[src/rtl/mix_digest_sink.sv]
// mix_digest_sink
//
// Collects a frame of up to eight 32-bit words into lanes L0..L7, runs
// ROUNDS mixing rounds (one per clock), then offers the XOR of all lanes as
// a single 32-bit digest.
//
// Ports
//   clk, rst     rising-edge clock, synchronous active-high reset
//   in_valid     in_data / in_last are valid
//   in_ready     block accepts a word this cycle (only while loading)
//   in_data      frame word; the k-th accepted word loads lane Lk
//   in_last      marks the final word of a frame
//   out_valid    digest is available
//   out_ready    downstream takes the digest
//   out_digest   L0^L1^...^L7 after the final round
//   out_err      frame reached eight words without in_last on the eighth
//   dbg_state    current FSM state (LOAD=0, MIX=1, OUT=2) for observation
//
// Handshake: a transfer happens on a rising edge where valid && ready are
// both high. The producer holds valid and payload until that edge; ready may
// change freely and never depends on valid. While out_valid is high,
// out_digest and out_err do not change.
module mix_digest_sink #(
    parameter int unsigned ROUNDS = 4    // legal range 1..255
) (
    input  logic        clk,
    input  logic        rst,
    input  logic        in_valid,
    output logic        in_ready,
    input  logic [31:0] in_data,
    input  logic        in_last,
    output logic        out_valid,
    input  logic        out_ready,
    output logic [31:0] out_digest,
    output logic        out_err,
    output logic [1:0]  dbg_state
);

    typedef enum logic [1:0] {
        S_LOAD = 2'd0,
        S_MIX  = 2'd1,
        S_OUT  = 2'd2
    } state_t;

    typedef logic [7:0][31:0] lanes_t;

    localparam logic [7:0] LAST_RND = 8'(ROUNDS - 1);

    // Lanes not written by a short frame keep the value Li = i.
    function automatic lanes_t pad_lanes();
        lanes_t l;
        for (int i = 0; i < 8; i++) begin
            l[3'(i)] = 32'(i);
        end
        return l;
    endfunction

    // One round: steps A, B, C. Within each step the lanes are updated in
    // index order, so lane i already sees the new values of lanes 0..i-1.
    function automatic lanes_t mix_round(input lanes_t l_in);
        lanes_t m;
        m = l_in;
        for (int i = 0; i < 8; i++) begin
            m[3'(i)] = m[3'(i)] + m[3'(i + 7)];
        end
        for (int i = 0; i < 8; i++) begin
            m[3'(i)] = m[3'(i)] ^ (m[3'(i + 3)] << 16);
        end
        for (int i = 0; i < 8; i++) begin
            m[3'(i)] = m[3'(i)] - (m[3'(i + 2)] >> 17) + (m[3'(i + 4)] >> 12);
        end
        return m;
    endfunction

    function automatic logic [31:0] fold_lanes(input lanes_t l);
        logic [31:0] d;
        d = '0;
        for (int i = 0; i < 8; i++) begin
            d = d ^ l[3'(i)];
        end
        return d;
    endfunction

    state_t      state, state_nx;
    lanes_t      lanes;
    lanes_t      mixed;
    logic [2:0]  cnt;
    logic [7:0]  rcnt;
    logic        err_r;
    logic        accept;
    logic        frame_end;

    assign mixed     = mix_round(lanes);
    assign accept    = in_valid && in_ready;
    // The eighth word closes the frame even without in_last.
    assign frame_end = in_last || (cnt == 3'd7);
    assign dbg_state = state;

    always_comb begin
        state_nx  = state;
        in_ready  = 1'b0;
        out_valid = 1'b0;
        case (state)
            S_LOAD: begin
                in_ready = 1'b1;
                if (in_valid && frame_end) begin
                    state_nx = S_MIX;
                end
            end
            S_MIX: begin
                if (rcnt == LAST_RND) begin
                    state_nx = S_OUT;
                end
            end
            S_OUT: begin
                out_valid = 1'b1;
                if (out_ready) begin
                    state_nx = S_LOAD;
                end
            end
            default: state_nx = S_LOAD;
        endcase
    end

    always_ff @(posedge clk) begin
        if (rst) begin
            state      <= S_LOAD;
            lanes      <= pad_lanes();
            cnt        <= 3'd0;
            rcnt       <= 8'd0;
            err_r      <= 1'b0;
            out_digest <= 32'd0;
            out_err    <= 1'b0;
        end else begin
            state <= state_nx;
            case (state)
                S_LOAD: begin
                    if (accept) begin
                        lanes[cnt] <= in_data;
                        cnt        <= cnt + 3'd1;
                        if (frame_end) begin
                            cnt   <= 3'd0;
                            rcnt  <= 8'd0;
                            err_r <= (cnt == 3'd7) && !in_last;
                        end
                    end
                end
                S_MIX: begin
                    lanes <= mixed;
                    rcnt  <= rcnt + 8'd1;
                    // Capture the result on the last round so the outputs
                    // are registered and stay put through the whole OUT phase
                    // and after it, until the next frame's result.
                    if (rcnt == LAST_RND) begin
                        out_digest <= fold_lanes(mixed);
                        out_err    <= err_r;
                    end
                end
                S_OUT: begin
                    if (out_ready) begin
                        lanes <= pad_lanes();
                        cnt   <= 3'd0;
                    end
                end
                default: ;
            endcase
        end
    end

endmodule

[config.mk]
export PLATFORM = asap7
export DESIGN_NAME = mix_digest_sink
export DESIGN_NICKNAME = d
export VERILOG_FILES = /design/src/rtl/mix_digest_sink.sv
export SDC_FILE = /design/constraint.sdc
export NUM_CORES = 1
export LEC_CHECK = 0
export BUFFER_PORTS_ARGS = -buffer_cell BUFx2_ASAP7_75t_R
export CAP_MARGIN = 20
export CELL_PAD_IN_SITES_DETAIL_PLACEMENT = 2
export CELL_PAD_IN_SITES_GLOBAL_PLACEMENT = 2
export CORE_ASPECT_RATIO = 1.1
export CORE_MARGIN = 2.5
export CORE_UTILIZATION = 22
export CORNER = TC
export DETAILED_ROUTE_END_ITERATION = 16
export MAX_ROUTING_LAYER = M5
export PLACE_DENSITY_LB_ADDON = 0.1
export SETUP_SLACK_MARGIN = 40.0
export SLEW_MARGIN = 5
export SYNTH_ARGS = -nofsm -noshare
export SYNTH_HDL_FRONTEND = slang
export SYNTH_SLANG_ARGS = --single-unit
[constraint.sdc]
# times in ps, capacitances in fF
create_clock -name clk -period 210 [get_ports clk]
set_input_delay 21 -clock clk [delete_from_list [all_inputs] [get_ports clk]]
set_output_delay 21 -clock clk [all_outputs]
set_load 0.5 [all_outputs]
==> results.md, run 1 <==
- Tightest Hold Check Type: in2reg
- Status: complete, but fails checks
- Max VDD drop: 0.001833 V
- Clock slew at reported path FFs: 33 ps
- Final hold violation count: 0
- Largest family of logic cells by synthesized area: compound AO/OA/AOI/OAI gates
- Top_reg_cell synth: DFFHQNx1
- Slowest Stage Delay on Critical Path: 72 ps
- M4 WL: 41 um
- Post-route setup slack: -10.96 ps
- Yosys warns: 1
- Top cell family by delay on the critical path: simple AND/OR/NAND/NOR gates
- Clk Latency, worst-skew pair: 46 ps
- # port buffers: 9
- Initial core utilization: 0.2320
- Worst clock skew: 5.293 ps
- Vias in the first global route: 1287
- Drt pass-1 iters: 3
- Residual DRC: 0
- Most common cell in the netlist: BUFx2
- Complex-gate fraction of the synthesized area: 0.2819
- Synth area leaders: DFFHQNx1, BUFx2, OA211x2, OAI21x1, OA21x2
- Sequential-to-total area share from yosys stat: 0.2838
- Worst path required time: 248 ps
- M3 WL: 221 um
- Slew headroom: 0.8554
- Ports: 74
- Share of cells above drive strength 1: 0.4494
- Failing checks: setup timing
- First-pass GRT wire length: 713 um
- Maximum level of the CTS H-tree: 1
- Post-layout util: 0.3254
- Period utilization: 1.052
- Min Tclk post-route: 221.0 ps
- CP bufs+invs: 0
- GRT Residual Overflow: 0
- XOR/XNOR Fraction of Synth Area: 0
- Synth cell count leaders: BUFx2, DFFHQNx1, INVx1, OA211x2, OAI21x1
- CTS tree: done
- Simple logic cell fraction of the synthesized area: 0.2167
- Die Wd: 12.98 um
- Hold buffers post-CTS: 0
- Root Driver: BUFx2
- Adder-Cell Fraction of Synth Area: 0
- Fmax: 4.526 GHz
- Tightest Pin Transition: 46.26 ps
- Cell taking the most area after synthesis: DFFHQNx1
- Crit start category: flop
- Syn_area_per_cell: 0.1133 um^2
- Post-DRT Antenna Nets: 0
- Cells after Synth: 136
- Worst-path maximum fanout: 5
- GP Congestion: 0.5368
- CP cell instances: OR4x2 > OR5x1 > AOI21x1 > OA31x2
- Clk sinks: 15
- Cts bufs inserted: 3
- Static leakage: 22.14 nW
- Synth Cell Area: 15.41 um^2
- Final setup TNS: -30.47 ps
- RSZ-0062 raised after global routing: yes
- Register bit total from synthesis: 15
- Final nets: 216
- Placement Rows: 31
- GRT Total Usage: 0.04094
- Setup crit end kind: flop
- # setup viols final: 5
- CTS max path bufs: 2
- Critical Path AT: 259 ps
- First DRT Iteration DRCs: 11
- Hpwl dp: 372.4 um
- FFs w/ async S/R, synth: 0
- Pwr Density: 9164 nW/um^2
- Die H: 13.78 um
- Setup CP Type: reg2reg
- WL M2: 171 um
- Wire per inst: 1.921 um
- CP max-delay cell: DFFHQNx1
- Max-Cap Viols: 0
- Fin. max-slew vios: 0
- Via count: 1228
- Largest net degree at the start of global routing: 11
- Vias per cell: 5.117
- Core outline area: 66.44 um^2
- Ant diodes: 0
- Total power: 0.1982 mW
- Top cell type's share of synthesized area: 0.2838
- DIE AREA: 178.8 um^2
- Layout overhead on the synthesized area: 40.30%
- Netlist cell types: 27
- Drt total wl: 461 um
==> power by group <==
group	switching, mW	leakage, nW	total (mW)	internal, mW
Sequential	0.00149	3.30	0.0876	0.0861
Combinational	0.0230	18.3	0.0447	0.0217
Clock	0.0312	0.512	0.0658	0.0346
Total	0.0557	22.1	0.198	0.142
==> flip-flops by register name (all words and copies together), names as in the netlist <==
register and count:
err_r 1, out_err 1, rcnt 8, dbg_state 2, cnt 3
==> repair_timing <==
action	in CTS	in global routing
gates resized for setup	24	2
setup endpoints to repair	19	19
pin swaps	11	6
cloned	1	0
setup buffers	10	2
==> worst register-to-register path, stage by stage (launching register included) <==
cell and delay [ps]:
DFFHQNx1 72, OR4x2 50, OR5x1 48, AOI21x1 16, OA31x2 29
==> logic make-up after synthesis <==
logic type             after synthesis
buffers and inverters               50
AO/OA/AOI/OAI                       36
AND/OR/NAND/NOR                     34
flip-flops                          15
other                                1
==> cell usage in the layout, fill, tap and decap left out, types with 3 or more instances in the layout <==
| master | n |
|---|---|
| AND2x4 | 4 |
| BUFx6f | 12 |
| BUFx3 | 24 |
| OR3x1 | 5 |
| DFFHQNx1 | 15 |
| TIELOx1 | 32 |
| OA21x2 | 6 |
| BUFx2 | 9 |
| AOI21x1 | 5 |
| INVx1 | 11 |
| OAI21x1 | 7 |
| INVx2 | 3 |
| OR4x1 | 3 |
| OR5x1 | 3 |
| AND3x1 | 5 |
| AO21x1 | 6 |
| OA211x2 | 8 |
==> per-stage QoR <==
stage | area [um^2] | std cells | hold WS [ps] | worst slack, ps
after global routing | 21.62 | 240 | 4.512 | -18.32
after CTS | 21.21 | 238 | 5.608 | -10.37
after global placement | 18.62 | 223 | 57.36 | -12.29
after floorplan | 16.97 | 167 | 33.11 | -19.15
after detailed placement | 18.62 | 223 | 57.68 | -15.50
final | 21.62 | 240 | 6.439 | -10.96
==> cell type report <==
type                       count  area [um^2]
timing repair buffer          43        4.403
sequential                    15        4.374
fill                         404        44.82
inverter                      14       0.6561
multi-input combinational     70        8.558
tie                           32        1.400
tap                           62        1.808
clock buffer                   4       0.4228
==> layer usage <==
layer / global-route usage / part of all wire
M2: 0.06173 / 0.37
M3: 0.06225 / 0.48
M4: 0.01485 / 0.089
M5: 0.01442 / 0.059
M6: - / 0
M7: - / 0
==> path summary, 6_finish.rpt <==
check	start	to	slack (ps)	cells after the start
max reg2reg	rcnt[2]$_SDFFE_PP0P_	rcnt[6]$_SDFFE_PP0P_	-11	4
min reg2reg	out_err$_SDFFE_PP0P_	out_err$_SDFFE_PP0P_	76	2
min	in_last	cnt[0]$_SDFFE_PP0P_	6	3
max	rcnt[2]$_SDFFE_PP0P_	rcnt[6]$_SDFFE_PP0P_	-11	4
No activity file was read; power rests on OpenSTA's default activity.
==> inputs of run 2 (changes only) <==
--- a/config.mk
+++ b/config.mk
@@ -11,8 +11,9 @@
 export CELL_PAD_IN_SITES_GLOBAL_PLACEMENT = 2
 export CORE_ASPECT_RATIO = 1.1
 export CORE_MARGIN = 2.5
-export CORE_UTILIZATION = 22
+export CORE_UTILIZATION = 23
 export CORNER = TC
+export CTS_BUF_LIST = BUFx4_ASAP7_75t_R BUFx8_ASAP7_75t_R
 export DETAILED_ROUTE_END_ITERATION = 16
 export MAX_ROUTING_LAYER = M5
 export PLACE_DENSITY_LB_ADDON = 0.1
==> run 2 against run 1 <==
Net effect:
- the run still ends with setup timing unresolved
- clock power decreased by 3.2%
- sequential share of layout area shrank 0.36 points
- total power fell by 0.43%
- core utilization up 1.5 points
==> results.md, run 2 (same netlist as run 1, synthesis figures left out) <==
- Layout overhead on the synthesized area: 42.86%
- Top reg by flops: rcnt
- Wire per inst: 1.988 um
- First DRT Iteration DRCs: 24
- Ports: 74
- Worst path required time: 251 ps
- Root Driver: BUFx4
- Reg2reg setup slack: -11 ps
- Min Tclk post-route: 220.7 ps
- Most common cell after layout, fill and taps aside: TIELOx1
- CTS max path bufs: 2
- DIE AREA: 173.9 um^2
- Crit start category: flop
- Tightest Pin Transition: 48.15 ps
- # port buffers: 9
- Vias in the first global route: 1347
- Initial core utilization: 0.2384
- Vias per cell: 5.255
- Residual DRC: 0
- GP Congestion: 0.5448
- Core outline area: 64.63 um^2
- RSZ-0062 raised after global routing: yes
- GRT Total Usage: 0.04345
- Maximum level of the CTS H-tree: 1
- Tightest Hold Check Type: in2reg
- Clock slew at reported path FFs: 20 ps
- Hpwl dp: 371.4 um
- Reg2reg path depth: 4
- Max VDD drop: 0.001667 V
- Post-route setup slack: -10.68 ps
- First-pass GRT wire length: 727 um
- Pwr Density: 8962 nW/um^2
- Slew headroom: 0.8495
- Period utilization: 1.051
- Clk Latency, worst-skew pair: 50 ps
- Setup crit end kind: flop
- Worst-path maximum fanout: 5
- Drt total wl: 483 um
- Static leakage: 23.72 nW
- Gr busiest metal: M3
- Total power: 0.1973 mW
- Setup CP Type: reg2reg
- Cts bufs inserted: 3
- Drt pass-1 iters: 2
- Ant diodes: 0
- Hold buffers post-CTS: 0
- Via count: 1277
- Die H: 13.58 um
- Critical Path Source: rcnt[2]$_SDFFE_PP0P_
- Fmax: 4.531 GHz
- Flop pwr share: 0.446
- Critical Path AT: 262 ps
- Die Wd: 12.80 um
- Max-Cap Viols: 0
- Final nets: 219
- M2 GRT Util: 0.05950
- Clock share of power: 0.323
- Largest net degree at the start of global routing: 10
- Hold path startpoint: in_last
- Share of cells above drive strength 1: 0.4530
- GR Layer Usage M3: 0.07070
- Fin. max-slew vios: 0
- Clk sinks: 15
- Combinational power share: 0.231
- Sw frac: 0.2739
- Hold EP: cnt[0]$_SDFFE_PP0P_
- # setup viols final: 2
- Worst R2R End: rcnt[6]$_SDFFE_PP0P_
- Failing checks: setup timing
- Hold Path Stages: 3
- Post-DRT Antenna Nets: 0
- Most frequent cells in the layout: TIELOx1, BUFx3, BUFx6f
- Max reg flops: 8
- M4 Use GR: 0.01689
- Placement Rows: 31
- Internal: 0.1433 mW
- Status: complete, but fails checks
- Worst clock skew: 2.281 ps
- Final hold violation count: 0
- GRT Residual Overflow: 0
- Reg2reg start: rcnt[2]$_SDFFE_PP0P_
- NetSw: 0.05403 mW
- Dpl ws: -14.51 ps
- CTS tree: done
[run 2: final cells by class]
| class | instances | area, um^2 |
|---|---|---|
| fillers | 394 | 42.62 |
| multi-input cells | 70 | 8.340 |
| well taps | 62 | 1.808 |
| inverters | 14 | 0.6415 |
| repair buffers | 46 | 5.045 |
| clock buffers | 4 | 0.4082 |
| tie cells | 32 | 1.400 |
| flip-flops and latches | 15 | 4.374 |
[run 2: power by group through the flow]
stage	Sequential, mW	Clock (mW)	Combinational [mW]
floorplan	0.0920	0	0.0334
global placement	0.0913	0	0.0347
detailed placement	0.0913	0	0.0348
CTS	0.0880	0.0643	0.0448
global route	0.0880	0.0674	0.0488
finish	0.0879	0.0637	0.0456
[run 2: worst max-delay path by stage]
stage                            to  cells after the start
3_5_place_dp   rcnt[6]$_SDFFE_PP0P_                      4
4_1_cts        rcnt[6]$_SDFFE_PP0P_                      4
3_3_place_gp   rcnt[6]$_SDFFE_PP0P_                      4
5_1_grt        rcnt[6]$_SDFFE_PP0P_                      4
2_1_floorplan  rcnt[6]$_SDFFE_PP0P_                      4
6_report       rcnt[6]$_SDFFE_PP0P_                      4
[run 2: per-layer routing]
metal,part of all wire,vias to the layer above,wire [um]
M7,0,-,0
M3,0.50,52,241
M2,0.33,697,161
M4,0.077,29,37
M5,0.087,0,42
M6,0,0,0
M1,-,499,-
[run 2: timing repair]
item                                    in CTS  in global routing
pin swaps                                   22                 13
setup buffers                               15                  1
endpoints found under the setup margin      19                 19
cloned                                       2                  0
resized for setup                           30                  1
endpoints found under the hold margin        0                  0
[run 2: metrics by stage]
stage | utilization | hold WS (ps) | area (um^2) | cells | TNS [ps]
finish | 0.3406 | 2.483 | 22.02 | 243 | -20.74
floorplan | - | 33.11 | 16.97 | 167 | -38.48
global placement | 0.2863 | 58.06 | 18.50 | 221 | -30.67
CTS | 0.3384 | 2.872 | 21.87 | 242 | -25.16
detailed placement | 0.2863 | 59.04 | 18.50 | 221 | -32.94
global route | 0.3406 | 4.537 | 22.02 | 243 | -47.87
[run 2: critical path: stages, from the launching register on]
cell and delay, ps:
DFFHQNx1 68, OR4x2 50, OR5x1 48, AOI21x1 15
OA31x2 29
